`config.mk`:
```
export PLATFORM = ihp-sg13g2
export DESIGN_NAME = pattern_detector_param_flat
export DESIGN_NICKNAME = d
export VERILOG_FILES = /design/src/rtl/pattern_detector_param_if.sv /design/src/rtl/pattern_detector_param.sv /design/src/flat_wrapper.sv
export SDC_FILE = /design/constraint.sdc
export NUM_CORES = 1
export LEC_CHECK = 0
export BUFFER_PORTS_ARGS = -buffer_cell sg13g2_buf_4
export CAP_MARGIN = 20
export CELL_PAD_IN_SITES_DETAIL_PLACEMENT = 0
export CELL_PAD_IN_SITES_GLOBAL_PLACEMENT = 1
export CORE_MARGIN = 35
export CORE_UTILIZATION = 47
export DETAILED_ROUTE_END_ITERATION = 10
export PLACE_DENSITY = 0.82
export SLEW_MARGIN = 10
export SYNTH_ARGS = -nofsm -noshare
export SYNTH_HDL_FRONTEND = slang
export SYNTH_SLANG_ARGS = --single-unit
```
`constraint.sdc`:
```
create_clock -name clk -period 1.32 [get_ports clk]
set_input_delay 0.264 -clock clk [delete_from_list [all_inputs] [get_ports clk]]
set_output_delay 0.264 -clock clk [all_outputs]
set_load 0.02 [all_outputs]
```
`src/rtl/pattern_detector_param_if.sv`:
```
// Serial-line bundle for the parametrised pattern detector.
// The master drives the data and pattern-load side; the slave is the detector.
interface pattern_detector_param_if #(
  parameter int PAT_W = 4,
  parameter int CNT_W = 8
);
  logic             x;
  logic             x_valid;
  logic             pat_load;
  logic [PAT_W-1:0] pat_in;
  logic [PAT_W-1:0] mask_in;
  logic             overlap;
  logic             y;
  logic [CNT_W-1:0] match_count;
  logic             count_sat;
  logic             armed;

  modport master (
    output x, x_valid, pat_load, pat_in, mask_in, overlap,
    input  y, match_count, count_sat, armed
  );

  modport slave (
    input  x, x_valid, pat_load, pat_in, mask_in, overlap,
    output y, match_count, count_sat, armed
  );
endinterface

```
`src/rtl/pattern_detector_param.sv`:
```
// MSB-first serial pattern detector with run-time loadable pattern/mask,
// selectable overlapping detection and a saturating match counter.
module pattern_detector_param #(
  parameter int               PAT_W       = 4,
  parameter int               CNT_W       = 8,
  parameter logic [PAT_W-1:0] DEFAULT_PAT = PAT_W'(4'b1011)
) (
  input logic clk,
  input logic rst,
  pattern_detector_param_if.slave io_bus
);

  localparam int             FW   = $clog2(PAT_W + 1);
  localparam logic [FW-1:0]  FULL = FW'(PAT_W);

  typedef enum logic [1:0] {S_EMPTY, S_FILLING, S_ARMED} state_t;

  state_t           r_state;
  logic [FW-1:0]    r_fill;
  logic [PAT_W-1:0] r_sh;
  logic [PAT_W-1:0] r_pat;
  logic [PAT_W-1:0] r_mask;
  logic             r_y;
  logic [CNT_W-1:0] r_cnt;
  logic             r_sat;
  logic             r_armed;

  logic [PAT_W-1:0] w_sh_next;
  logic [FW-1:0]    w_fill_inc;
  logic             w_match;
  logic [CNT_W-1:0] w_cnt_next;

  function automatic logic [CNT_W-1:0] sat_inc(input logic [CNT_W-1:0] c);
    return (c == '1) ? c : c + CNT_W'(1);
  endfunction

  // Newest bit enters at the LSB, so the pattern reads in arrival order.
  assign w_sh_next  = {r_sh[PAT_W-2:0], io_bus.x};
  assign w_fill_inc = (r_state == S_ARMED) ? FULL : r_fill + FW'(1);
  assign w_match    = io_bus.x_valid && (w_fill_inc == FULL) &&
                      (((w_sh_next ^ r_pat) & r_mask) == '0);
  assign w_cnt_next = sat_inc(r_cnt);

  always_ff @(posedge clk or posedge rst) begin
    if (rst) begin
      r_state <= S_EMPTY;
      r_fill  <= '0;
      r_sh    <= '0;
      r_pat   <= DEFAULT_PAT;
      r_mask  <= '1;
      r_y     <= 1'b0;
      r_cnt   <= '0;
      r_sat   <= 1'b0;
      r_armed <= 1'b0;
    end else if (io_bus.pat_load) begin
      // A load discards any bit presented in the same cycle.
      r_pat   <= io_bus.pat_in;
      r_mask  <= io_bus.mask_in;
      r_state <= S_EMPTY;
      r_fill  <= '0;
      r_sh    <= '0;
      r_y     <= 1'b0;
      r_cnt   <= '0;
      r_sat   <= 1'b0;
      r_armed <= 1'b0;
    end else begin
      r_y <= w_match;
      if (io_bus.x_valid) begin
        r_sh <= w_sh_next;
        if (w_match && !io_bus.overlap) begin
          r_state <= S_EMPTY;
          r_fill  <= '0;
          r_armed <= 1'b0;
        end else if (w_fill_inc == FULL) begin
          r_state <= S_ARMED;
          r_fill  <= FULL;
          r_armed <= 1'b1;
        end else begin
          r_state <= S_FILLING;
          r_fill  <= w_fill_inc;
          r_armed <= 1'b0;
        end
      end
      if (w_match) begin
        r_cnt <= w_cnt_next;
        r_sat <= r_sat | (w_cnt_next == '1);
      end
    end
  end

  assign io_bus.y           = r_y;
  assign io_bus.match_count = r_cnt;
  assign io_bus.count_sat   = r_sat;
  assign io_bus.armed       = r_armed;

endmodule

```
`src/flat_wrapper.sv`:
```
// flat-port wrapper written by rule: the top's interface ports become plain ports
module pattern_detector_param_flat 
#(
  parameter int               PAT_W       = 4,
  parameter int               CNT_W       = 8,
  parameter logic [PAT_W-1:0] DEFAULT_PAT = PAT_W'(4'b1011)
)
  (clk, rst, io_bus_x, io_bus_x_valid, io_bus_pat_load, io_bus_pat_in, io_bus_mask_in, io_bus_overlap, io_bus_y, io_bus_match_count, io_bus_count_sat, io_bus_armed);
  pattern_detector_param_if #(.PAT_W(PAT_W), .CNT_W(CNT_W)) io_bus_i ();
  input logic clk;
  input logic rst;
  input wire logic [$bits(io_bus_i.x)-1:0] io_bus_x;
  input wire logic [$bits(io_bus_i.x_valid)-1:0] io_bus_x_valid;
  input wire logic [$bits(io_bus_i.pat_load)-1:0] io_bus_pat_load;
  input wire logic [$bits(io_bus_i.pat_in)-1:0] io_bus_pat_in;
  input wire logic [$bits(io_bus_i.mask_in)-1:0] io_bus_mask_in;
  input wire logic [$bits(io_bus_i.overlap)-1:0] io_bus_overlap;
  output wire logic [$bits(io_bus_i.y)-1:0] io_bus_y;
  output wire logic [$bits(io_bus_i.match_count)-1:0] io_bus_match_count;
  output wire logic [$bits(io_bus_i.count_sat)-1:0] io_bus_count_sat;
  output wire logic [$bits(io_bus_i.armed)-1:0] io_bus_armed;
  assign io_bus_i.x = io_bus_x;
  assign io_bus_i.x_valid = io_bus_x_valid;
  assign io_bus_i.pat_load = io_bus_pat_load;
  assign io_bus_i.pat_in = io_bus_pat_in;
  assign io_bus_i.mask_in = io_bus_mask_in;
  assign io_bus_i.overlap = io_bus_overlap;
  assign io_bus_y = io_bus_i.y;
  assign io_bus_match_count = io_bus_i.match_count;
  assign io_bus_count_sat = io_bus_i.count_sat;
  assign io_bus_armed = io_bus_i.armed;
  pattern_detector_param #(.PAT_W(PAT_W), .CNT_W(CNT_W), .DEFAULT_PAT(DEFAULT_PAT)) u_core (.clk(clk), .rst(rst), .io_bus(io_bus_i));
endmodule
```
-- Word-level counts from Yosys, hierarchy flattened
Cells that the tools add are included.
- bits in registers: 27
- input bits: 14
- output and inout port bits: 11
- logic and storage cells: 46
- $add $sub $neg: 2
- equality and inequality tests: 4
- multiplexer cells: 21
- bitwise gates (word level): 3
- reduce and logical (&&, ||, !) cells: 7
- operators with widths (kind ; number):
    two-way mux 8 bit ; 3
    two-way mux 3 bit ; 7
    equality test 8 bit (second input constant) ; 2
    adder 8 x 1 -> 8 bit (second input constant) ; 1
    two-way mux 2 bit ; 4
    two-way mux 1 bit ; 7
    AND 4 bit ; 1
    zero test 4 bit ; 1
    nonzero test 2 bit ; 2
    bitwise XOR 4 bit ; 1
    adder 3 x 1 -> 3 bit (second input constant) ; 1
    equality test 3 bit (second input constant) ; 1
    logical AND 1 bit ; 3
    equality test 2 bit (second input constant) ; 1
    zero test 1 bit ; 1
    bitwise OR 1 bit ; 1

-- Longest topological paths before layout
Gate-level depths: netlist (run 1).
- depth after elaboration: 9
- depth in mapped cells: 5
- depth with buffers taken out: 4

-- Least setup slack after synthesis (run 1)
Ideal clock, no wire load.
- kind: input port to flip-flop
- start: input port io_bus_x
- end: register u_core.r_cnt[5], in the netlist u_core.io_bus.match_count[5]
- library setup time: 0.118 ns
- arrival time: 0.843 ns
- data required time: 1.202 ns
- setup slack: 0.359 ns
- stages: 5
- buffers on the path: 1
- cell sequence: xnor2_1 a22oi_1 buf_2 nand4_1 mux2_1
- cells in the longest elaborated chain, start to end: 5
- RTL lines (item ; RTL line ; RTL):
    start, declared ; flat_wrapper.sv:12 ; input wire logic [$bits(io_bus_i.x)-1:0] io_bus_x;
    bitwise XOR 4 bit ; pattern_detector_param.sv:41 ; (((w_sh_next ^ r_pat) & r_mask) == '0);
    AND 4 bit ; pattern_detector_param.sv:41 ;
    zero test 4 bit ; pattern_detector_param.sv:41 ;
    logical AND 1 bit ; pattern_detector_param.sv:40 ; assign w_match = io_bus.x_valid && (w_fill_inc == FULL) &&
    nonzero test 2 bit (no line) ; -- ;
    end signal, assigned ; pattern_detector_param.sv:85 ; r_cnt <= w_cnt_next;
    end, declared ; pattern_detector_param.sv:24 ; logic [CNT_W-1:0] r_cnt;
No other way between the ends.
A chain may end at the register's enable or synchronous reset.

-- Final worst setup path (run 1)
- start: register u_core.r_sh[0]
- end: register u_core.r_cnt[0], in the netlist u_core.io_bus.match_count[0]
- cells in the longest elaborated chain, start to end: 5
- RTL lines (item ; RTL line ; RTL):
    start, declared ; pattern_detector_param.sv:20 ; logic [PAT_W-1:0] r_sh;
    start signal, assigned ; pattern_detector_param.sv:69 ; r_sh <= w_sh_next;
    bitwise XOR 4 bit ; pattern_detector_param.sv:41 ;
    AND 4 bit ; pattern_detector_param.sv:41 ;
    zero test 4 bit ; pattern_detector_param.sv:41 ;
    logical AND 1 bit ; pattern_detector_param.sv:40 ;
    nonzero test 2 bit (no line) ; -- ;
No other way between the ends.

==> key figures, run 1 <==
Run status
  • Status: finished clean

Routing
  • Detailed-route DRC error count: 0
  • Drt wl/cell: roughly 25 um
  • First-pass iteration count of the detailed router: 4
  • Vias: about 1.1k
  • Overall routed net length: 4.518 mm
  • Via/cell ratio: between 6 and 7
  • DR WL Metal3: 2.174 mm
  • DRT iter0 DRCs: between 60 and 70
  • Metal2 wire length: around 2.3 mm
  • DRT antenna net count: 0
  • Metal4 routed WL: 30 um

Clock network
  • Clock transition at path regs: approximately 50 ps
  • Total CTS buffers: 5
  • Clk sinks: 26
  • Post CTS Setup Buffer Count: 0
  • Clock Path Buffers: 2
  • Worst skew pair latency: 200 ps
  • H-tree levels: 2
  • TritonCTS clock tree: done
  • Cts hold-fix bufs: 0
  • # resized after CTS: 0
  • CTS Root Cell: buf_4

Place
  • Placer congestion estimate: 0.4942
  • Pre-CTS setup slack: 111.7 ps
  • Post-DP HPWL: 3.573 mm
  • I/O Buffers: 24
  • Number of placed instances, taps included: 174
  • Dpl cell area: 0.002751 mm2

Logic synthesis
  • Post-synthesis sequential area ratio: 0.5343
  • Post-synthesis cell count: 145
  • Synth Warn #: 1
  • Yosys cell types: 26
  • Post-Syn Area: 0.002384 mm2
  • Mapped Nets: 159
  • Syn Area/Cell: between 15 and 20 um2
  • Yosys reg bits: 26

Timing
  • FMAX: 872.4 MHz
  • Final Hold Viols: 0
  • Worst slew margin: 0.9131
  • Setup TNS: 0 ps
  • Tmin final: ~1100 ps
  • RSZ-0062 raised after global routing: no
  • Worst hold margin: 208.1 ps
  • Pins over their fanout limit: 0
  • Period utilization: 0.8684
  • Final WS setup: between 150 and 200 ps
  • Final Setup Violations: 0
  • Worst-margin pin slew: 217.8 ps
  • Clk_skew: about 4.0 ps
  • Pins Over Slew Limit: 0

Floorplanning
  • Num rows: 18
  • Initial core utilization: 0.4932
  • Tapcells: 0
  • Die height: between 100 and 150 um
  • Die Width: 141.2 um
  • Die area: 0.01994 mm2
  • Ports: 25
  • Core area: 0.004834 mm2

Cells and area
  • Post-route cell area: approximately 0.0028 mm2
  • Fin util: 0.5863
  • Final nets: 195
  • N_diodes: 0
  • Syn-to-layout area delta: 18.87%
  • Non-filler cells, final: 181
  • Layout cell share with drive strength beyond 1: 0.1823

Setup path
  • Worst setup SP type: flip-flop
  • Depth of the worst register-to-register path: 5
  • R2R setup slack: 170 ps
  • CP Class: flip-flop to flip-flop
  • Crit-path max FO: 6
  • Critical Path AT: roughly 1200 ps
  • Critical path data required time: ~1400 ps
  • Worst setup EP type: flip-flop

GRT
  • Pin count of the biggest net entering global routing: 9
  • Vias in the first global route: about 1.2k
  • Global-route wire length before repair: 7.005 mm
  • Initial antenna violation count: 0
  • All-Layer GR Usage: 0.03163
  • Remaining Overflow, GRT: 0

Power and ir drop
  • Worst vdd ir: between 4000 and 5000 uV
  • P per Cell Area: about 540 mW/mm2
  • Pleak: 138.2 nW
  • Pwr Total: roughly 1.5 mW

Job
  • Max cap viols: 0

Worst hold path
  • WHS Path Cells: 2
  • Worst hold path type: input port to flip-flop
power by group:
part | internal, mW | switching (mW) | total, mW
clock | 0.145 | 0.176 | 0.321
sequential | 1.09 | 0.0145 | 1.10
combinational | 0.0511 | 0.0616 | 0.113
total | 1.28 | 0.253 | 1.54
synthesized netlist by cell type (all sizes together):
library cell | n | share of area
o21ai | 3 | 0.011
and3 | 3 | 0.016
nand3 | 6 | 0.023
a221oi | 7 | 0.043
nand3b | 2 | 0.011
nor2 | 17 | 0.052
a21oi | 17 | 0.067
xor2 | 1 | 0.0061
and4 | 1 | 0.0061
buf | 7 | 0.030
nand2b | 2 | 0.0099
mux2 | 3 | 0.023
inv | 17 | 0.041
dfrbpq | 26 | 0.53
xnor2 | 3 | 0.018
nand2 | 15 | 0.046
nor3 | 3 | 0.011
a22oi | 3 | 0.014
nand4 | 6 | 0.027
nor2b | 2 | 0.0076
and2 | 1 | 0.0038
worst max-delay path, stage by stage (launching register included):
cell and delay [ps]:
dfrbpq_1 210, xnor2_1 110, a22oi_1 170, buf_1 180
nand3_1 170, a221oi_1 180
layer usage:
layer   global-route usage  part of all wire  vias up
Metal4                   0            0.0066        0
Metal1                   -                 -      589
Metal2             0.07278              0.51      508
Metal3             0.05541              0.48        8
Metal5                   0                 0        -
registers in the layout, indices dropped and copies added, names as in the netlist:
register	cells
u_core.io_bus.match_count	8
u_core.io_bus.count_sat	1
u_core.r_state	2
u_core.r_sh	3
u_core.r_pat	4
u_core.io_bus.y	1
u_core.r_fill	3
u_core.r_mask	4
final timing paths:
check,from,end
setup reg to reg,u_core.r_sh[0],u_core.io_bus.match_count[0]
hold reg to reg,u_core.r_state[0],u_core.r_state[0]
setup / recovery,u_core.r_sh[0],u_core.io_bus.match_count[0]
hold / removal,io_bus_pat_in[1],u_core.r_pat[1]
min in group asynchronous,rst,u_core.io_bus.match_count[0]
max in group asynchronous,rst,u_core.r_sh[2]
cell usage in the layout, fill, tap and decap left out, types with 2 or more instances in the layout:
cell type	count
nor2_1	17
xnor2_1	3
nor2b_1	2
mux2_1	3
nand3b_1	2
nand4_1	6
o21ai_1	3
nor3_1	3
a22oi_1	3
dfrbpq_1	26
a21oi_1	16
nand2_1	15
a221oi_1	7
and3_1	3
nand3_1	6
inv_1	18
buf_4	29
buf_1	11
logic make-up after synthesis:
| group | after synthesis | synth area share |
|---|---|---|
| mux | 3 | 0.02283 |
| flops | 26 | 0.5343 |
| simple gates | 58 | 0.2131 |
| buf+inv | 24 | 0.07078 |
| xor+xnor | 4 | 0.02435 |
| compound gates | 30 | 0.1347 |
final cells by class:
type | count | area, um2
fillers | 270 | 1999
flip-flops and latches | 26 | 1274
multi-input cells | 95 | 941.7
repair buffers | 36 | 437.3
inverters | 17 | 97.98
clock buffers | 5 | 72.58
clock inverters | 2 | 10.89
No activity file was read; power rests on OpenSTA's default activity.
==> inputs of run 2 (changes only) <==
REMOVE_ABC_BUFFERS = 1   (was unset)
==> run 2 against run 1 <==
Compared with the run above: hold slack better by 1.4 ps; setup slack better by 26 ps; sequential power hardly changed; via count is 0.54% lower; final area hardly changed; global-route usage hardly changed; largest cell class unchanged.
==> key figures, run 2 (synthesis results as in run 1) <==
Run status
  • Status: finished clean

Timing
  • Clk_skew: 3.955 ps (-0.09220 ps)
  • Setup TNS: 0 ps (unchanged)
  • RSZ-0062 raised after global routing: no
  • Final Setup Violations: 0 (unchanged)
  • Worst slew margin: 0.8946 (-0.01852)
  • FMAX: 892.5 MHz (+2.3%)
  • Period utilization: 0.8488 (-0.01964)
  • Tmin final: 1120 ps (-25.92 ps)
  • Worst-margin pin slew: 264.3 ps (+46.43 ps)
  • Worst hold margin: 209.5 ps (+1.356 ps)
  • Final Hold Viols: 0 (unchanged)
  • Pins over their fanout limit: 0 (unchanged)
  • Pins Over Slew Limit: 0 (unchanged)

Setup path
  • Slowest stage delay, CP: 240 ps (+30 ps)
  • Worst reg2reg startpoint: u_core.r_sh[1]
  • Crit-path cells: xor2_1 -> a22oi_1 -> buf_1 -> nand4_1 -> a221oi_1
  • Buffer and inverter count on the worst path: 1 (unchanged)
  • Crit path to: u_core.io_bus.match_count[4]
  • Crit-path max FO: 7 (+1)
  • Crit path depth: 5 (unchanged)
  • R2R setup slack: 200 ps (+30 ps)
  • Delay-heaviest family, CP: compound AO/OA/AOI/OAI gates
  • Critical Path AT: 1180 ps (-20 ps)
  • Crit Reg-Reg Endpoint: u_core.io_bus.match_count[4]
  • CP max-delay cell: a22oi_1
  • CP Class: flip-flop to flip-flop
  • Worst setup EP type: flip-flop
  • Worst setup SP type: flip-flop
  • Depth of the worst register-to-register path: 5 (unchanged)
  • Critical path data required time: 1380 ps (about the same)
  • Setup crit start: u_core.r_sh[1]

Cells and area
  • Post-route cell area: 0.002832 mm2 (about the same)
  • Commonest non-fill, non-tap cell in the layout: buf_4
  • N_diodes: 0 (unchanged)
  • Most frequent cells in the layout: 29 x buf_4, 26 x dfrbpq_1, 18 x inv_1
  • Layout fillers: 260 (-3.7%)
  • Syn-to-layout area delta: 18.80% (about the same)
  • Max reg flops: 8 (unchanged)
  • Final nets: 195 (unchanged)
  • Fin util: 0.5860 (about the same)
  • Layout cell share with drive strength beyond 1: 0.1768 (-0.005525)

Place
  • I/O Buffers: 24 (unchanged)
  • Post-DP HPWL: 3.662 mm (+2.5%)
  • Dpl cell area: 0.002749 mm2 (about the same)
  • Placer congestion estimate: 0.5009 (+1.4%)

Power and ir drop
  • Logic pwr share: 0.073 (about the same)
  • Switch Pwr: 244.1 uW (-3.3%)
  • Worst vdd ir: 4222 uV (-4.4%)
  • Clock Power Share: 0.205 (-0.004)
  • Internal: 1.285 mW (unchanged)
  • Pleak: 140.5 nW (+1.7%)
  • Flop pwr share: 0.722 (+0.004)
  • P per Cell Area: 539.8 mW/mm2 (-0.48%)
  • Switching share of power: 0.1597 (-0.004613)

Floorplanning
  • Num rows: 18 (unchanged)
  • Ports: 25 (unchanged)
  • Core area: 0.004834 mm2 (unchanged)
  • Die area: 0.01994 mm2 (unchanged)
  • Tapcells: 0 (unchanged)
  • Die Width: 141.2 um (unchanged)
  • Initial core utilization: 0.4932 (unchanged)
  • Die height: 141.2 um (unchanged)

Routing
  • Via/cell ratio: 6.072 (-0.54%)
  • Drt wl/cell: 24.81 um (-0.60%)
  • DRT antenna net count: 0 (unchanged)
  • Vias: 1099 (-0.54%)
  • Detailed-route DRC error count: 0 (unchanged)
  • Overall routed net length: 4.491 mm (-0.60%)
  • DRT iter0 DRCs: 30 (-57%)
  • First-pass iteration count of the detailed router: 4 (unchanged)

GRT
  • Remaining Overflow, GRT: 0 (unchanged)
  • Global route hottest layer: Metal2
  • Global-route wire length before repair: 7.077 mm (+1.0%)
  • Pin count of the biggest net entering global routing: 9 (unchanged)
  • Vias in the first global route: 1121 (-3.5%)
  • Grt Metal4 use: 0 (unchanged)
  • Metal2 usage: 0.07819 (+0.005408)
  • GR Layer Usage Metal3: 0.05097 (-0.004440)
  • All-Layer GR Usage: 0.03158 (-0.00004981)
  • Initial antenna violation count: 0 (unchanged)

Clock network
  • Cts hold-fix bufs: 0 (unchanged)
  • # resized after CTS: 0 (unchanged)
  • TritonCTS clock tree: done
  • Total CTS buffers: 5 (unchanged)
  • Post CTS Setup Buffer Count: 0 (unchanged)
  • H-tree levels: 2 (unchanged)
  • CTS Root Cell: buf_4
  • Worst skew pair latency: 200 ps (about the same)
  • Clock transition at path regs: 50 ps (about the same)
  • Clock Path Buffers: 2 (unchanged)
  • Clk sinks: 26 (unchanged)

Job
  • Max cap viols: 0 (unchanged)

Worst hold path
  • Worst hold path type: input port to flip-flop
## run 2: layer usage
layer / wire length, um / part of all wire
Metal2: 2395 / 0.53
Metal3: 2003 / 0.45
Metal4: 92 / 0.020
Metal5: 0 / 0
## run 2: stage by stage
stage | worst slack, ps | instances | total power [mW]
after floorplan | 280.3 | 138 | 1.170
after global placement | 121.9 | 174 | 1.225
after detailed placement | 87.44 | 174 | 1.230
after CTS | 209.4 | 181 | 1.539
after global routing | 108.0 | 181 | 1.580
final | 199.6 | 181 | 1.529
## run 2: worst min path at each step
stage / startpoint / end / slack [ps] / depth (start not counted)
2_1_floorplan: u_core.r_state[0] / u_core.r_state[0] / 260 / 2
3_3_place_gp: u_core.r_state[0] / u_core.r_state[0] / 270 / 2
3_5_place_dp: u_core.io_bus.count_sat / u_core.io_bus.count_sat / 280 / 2
4_1_cts: io_bus_pat_in[3] / u_core.r_pat[3] / 210 / 2
5_1_grt: io_bus_pat_in[3] / u_core.r_pat[3] / 190 / 2
6_report: io_bus_mask_in[2] / u_core.r_mask[2] / 210 / 2
## run 2: cell type report
cell class / count / area [um2] / share of cell area
Sequential cell: 26 / 1274 / 0.4497
Timing Repair Buffer: 36 / 435.5 / 0.1537
Inverter: 17 / 97.98 / 0.03459
Multi-Input combinational cell: 95 / 941.7 / 0.3325
Clock buffer: 5 / 72.58 / 0.02562
Clock inverter: 2 / 10.89 / 0.003844
## run 2: power by group through the flow
stage	sequential [mW]	clock (mW)	combinational [mW]
6_report	1.10	0.313	0.112
5_1_grt	1.10	0.351	0.124
4_1_cts	1.10	0.323	0.113
3_5_place_dp	1.12	0	0.112
3_3_place_gp	1.12	0	0.108
2_1_floorplan	1.11	0	0.0558
==> inputs of run 3 (changes only) <==
CORE_UTILIZATION = 44   (was 47)
PLACE_DENSITY = 0.77   (was 0.82)
clock period = 1.1 ns   (was 1.32 ns; I/O delays follow)
==> run 3 against run 2 <==
Compared with the run above: wire length rose by 5.9%; combinational power rose by 40%; cell count rose by 6.1%; via count rose by 4.8%; clock skew rose by 2.7 ps; first-iteration DRC count rose by 27%; setup slack got worse by 140 ps; critical path depth did not move; total power rose by 22%; critical endpoint is now u_core.io_bus.match_count[3]; largest cell class unchanged; highest routed layer unchanged.
==> key figures, run 3 (synthesis results as in run 1) <==
Clock network
  • Clk sinks: 26 (unchanged)
  • CTS Root Cell: buf_4
  • Total CTS buffers: 5 (unchanged)
  • Clock transition at path regs: 50 ps (about the same)
  • H-tree levels: 2 (unchanged)
  • Clock Path Buffers: 2 (unchanged)
  • Worst skew pair latency: 200 ps (about the same)
  • Cts hold-fix bufs: 0 (unchanged)
  • TritonCTS clock tree: done

Routing
  • Drt wl/cell: 24.78 um (-0.12%)
  • First-pass iteration count of the detailed router: 4 (unchanged)
  • DRT iter0 DRCs: 38 (+27%)
  • Overall routed net length: 4.758 mm (+5.9%)
  • Via/cell ratio: 6.000 (-1.2%)
  • Vias: 1152 (+4.8%)
  • DRT antenna net count: 0 (unchanged)
  • Detailed-route DRC error count: 0 (unchanged)

Power and ir drop
  • P per Cell Area: 630.2 mW/mm2 (+17%)
  • Pwr Total: 1.863 mW (+22%)
  • Worst vdd ir: 7697 uV (+82%)
  • Pleak: 144.6 nW (+2.9%)

Setup path
  • Crit-path cells: xor2_1 -> a22oi_1 -> buf_8 -> nand4_1 -> a221oi_1
  • Delay-heaviest family, CP: compound AO/OA/AOI/OAI gates
  • CP max-delay cell: dfrbpq_1
  • Critical Path AT: 1070 ps (-110 ps)
  • Worst setup EP type: flip-flop
  • Slowest stage delay, CP: 200 ps (-40 ps)
  • Crit-path max FO: 8 (+1)
  • Worst setup SP type: flip-flop
  • CP Class: flip-flop to flip-flop
  • Critical path data required time: 1130 ps (-250 ps)
  • Buffer and inverter count on the worst path: 1 (unchanged)

Timing
  • Worst slew margin: 0.9142 (+0.01965)
  • Final WS setup: 58.44 ps (-141.2 ps)
  • Final Setup Violations: 0 (unchanged)
  • FMAX: 960.1 MHz (+7.6%)
  • Final Hold Viols: 0 (unchanged)
  • Pins Over Slew Limit: 0 (unchanged)
  • Worst-margin pin slew: 215.0 ps (-49.26 ps)
  • Tmin final: 1042 ps (-78.85 ps)
  • Clk_skew: 6.650 ps (+2.695 ps)
  • Pins over their fanout limit: 0 (unchanged)
  • Period utilization: 0.9469 (+0.09808)
  • RSZ-0062 raised after global routing: yes

Floorplanning
  • Die Width: 143.6 um (+1.7%)
  • Num rows: 18 (unchanged)
  • Die area: 0.02062 mm2 (+3.4%)
  • Initial core utilization: 0.4771 (-0.01612)
  • Ports: 25 (unchanged)
  • Tapcells: 0 (unchanged)
  • Die height: 143.6 um (+1.7%)
  • Core area: 0.004997 mm2 (+3.4%)

GRT
  • Vias in the first global route: 1185 (+5.7%)
  • Remaining Overflow, GRT: 0 (unchanged)
  • All-Layer GR Usage: 0.03304 (+0.001459)
  • Initial antenna violation count: 0 (unchanged)
  • Pin count of the biggest net entering global routing: 9 (unchanged)
  • Global-route wire length before repair: 7.473 mm (+5.6%)

Run status
  • Status: finished clean

Cells and area
  • Final nets: 206 (+5.6%)
  • Non-filler cells, final: 192 (+6.1%)
  • Syn-to-layout area delta: 23.97%
  • Commonest non-fill, non-tap cell in the layout: buf_4
  • Max reg flops: 8 (unchanged)
  • Layout fillers: 269 (+3.5%)
  • Most frequent cells in the layout: 29 x buf_4, 23 x dfrbpq_1, 18 x inv_1, 18 x buf_1, 17 x nor2_1
  • N_diodes: 0 (unchanged)
  • Layout cell share with drive strength beyond 1: 0.2083 (+0.03154)

Place
  • Number of placed instances, taps included: 181 (+4.0%)
  • Placer congestion estimate: 0.4908 (-2.0%)
  • Pre-CTS setup slack: -21.70 ps (-109.1 ps)
  • I/O Buffers: 24 (unchanged)
  • Post-DP HPWL: 3.839 mm (+4.8%)

Job
  • Max cap viols: 0 (unchanged)

Worst hold path
  • Worst hold path type: input port to flip-flop
[run 3: metrics by stage]
stage / hold slack [ps] / utilization / instance area, um2 / setup TNS, ps
2_1_floorplan: 261.8 / - / 2313 / 0
3_3_place_gp: 273.5 / 0.5679 / 2838 / -0.4051
3_5_place_dp: 280.1 / 0.5679 / 2838 / -31.44
4_1_cts: 157.5 / 0.5846 / 2921 / 0
5_1_grt: 151.0 / 0.5915 / 2956 / -34.98
6_report: 165.0 / 0.5915 / 2956 / 0
[run 3: layer usage]
layer	vias up	global-route usage	part of all wire	wire (um)
Metal5	-	0	0	0
Metal4	0	0	0.0095	45
Metal3	10	0.05751	0.48	2271
Metal2	529	0.07650	0.51	2440
Metal1	613	-	-	-
[run 3: final timing paths]
path / from / slack, ps / endpoint / cells after the start
worst min register to register: u_core.io_bus.count_sat / 290 / u_core.io_bus.count_sat / 2
worst max-delay path: u_core.r_pat[2] / 60 / u_core.io_bus.match_count[3] / 5
worst max register to register: u_core.r_pat[2] / 60 / u_core.io_bus.match_count[3] / 5
worst min-delay path: io_bus_pat_in[3] / 160 / u_core.r_pat[3] / 2
min in group asynchronous: rst / 360 / u_core.io_bus.match_count[5] / 2
max in group asynchronous: rst / 470 / u_core.r_fill[0] / 3
[run 3: cell type report]
class                           instances  area, um2  share of cell area
Sequential cell                        26       1279              0.4328
Multi-Input combinational cell         95      941.7              0.3186
Timing Repair Buffer                   47      553.4              0.1872
Inverter                               17      97.98             0.03315
Clock buffer                            5      72.58             0.02455
Clock inverter                          2      10.89            0.003683
[run 3: report_power, final]
group	internal [mW]	switching (mW)
clock network	0.174	0.208
registers	1.31	0.0158
logic	0.0771	0.0795
[run 3: repair_timing]
action	CTS	global route
setup endpoints to repair	0	4
setup buffers	0	4
resized for setup	0	3
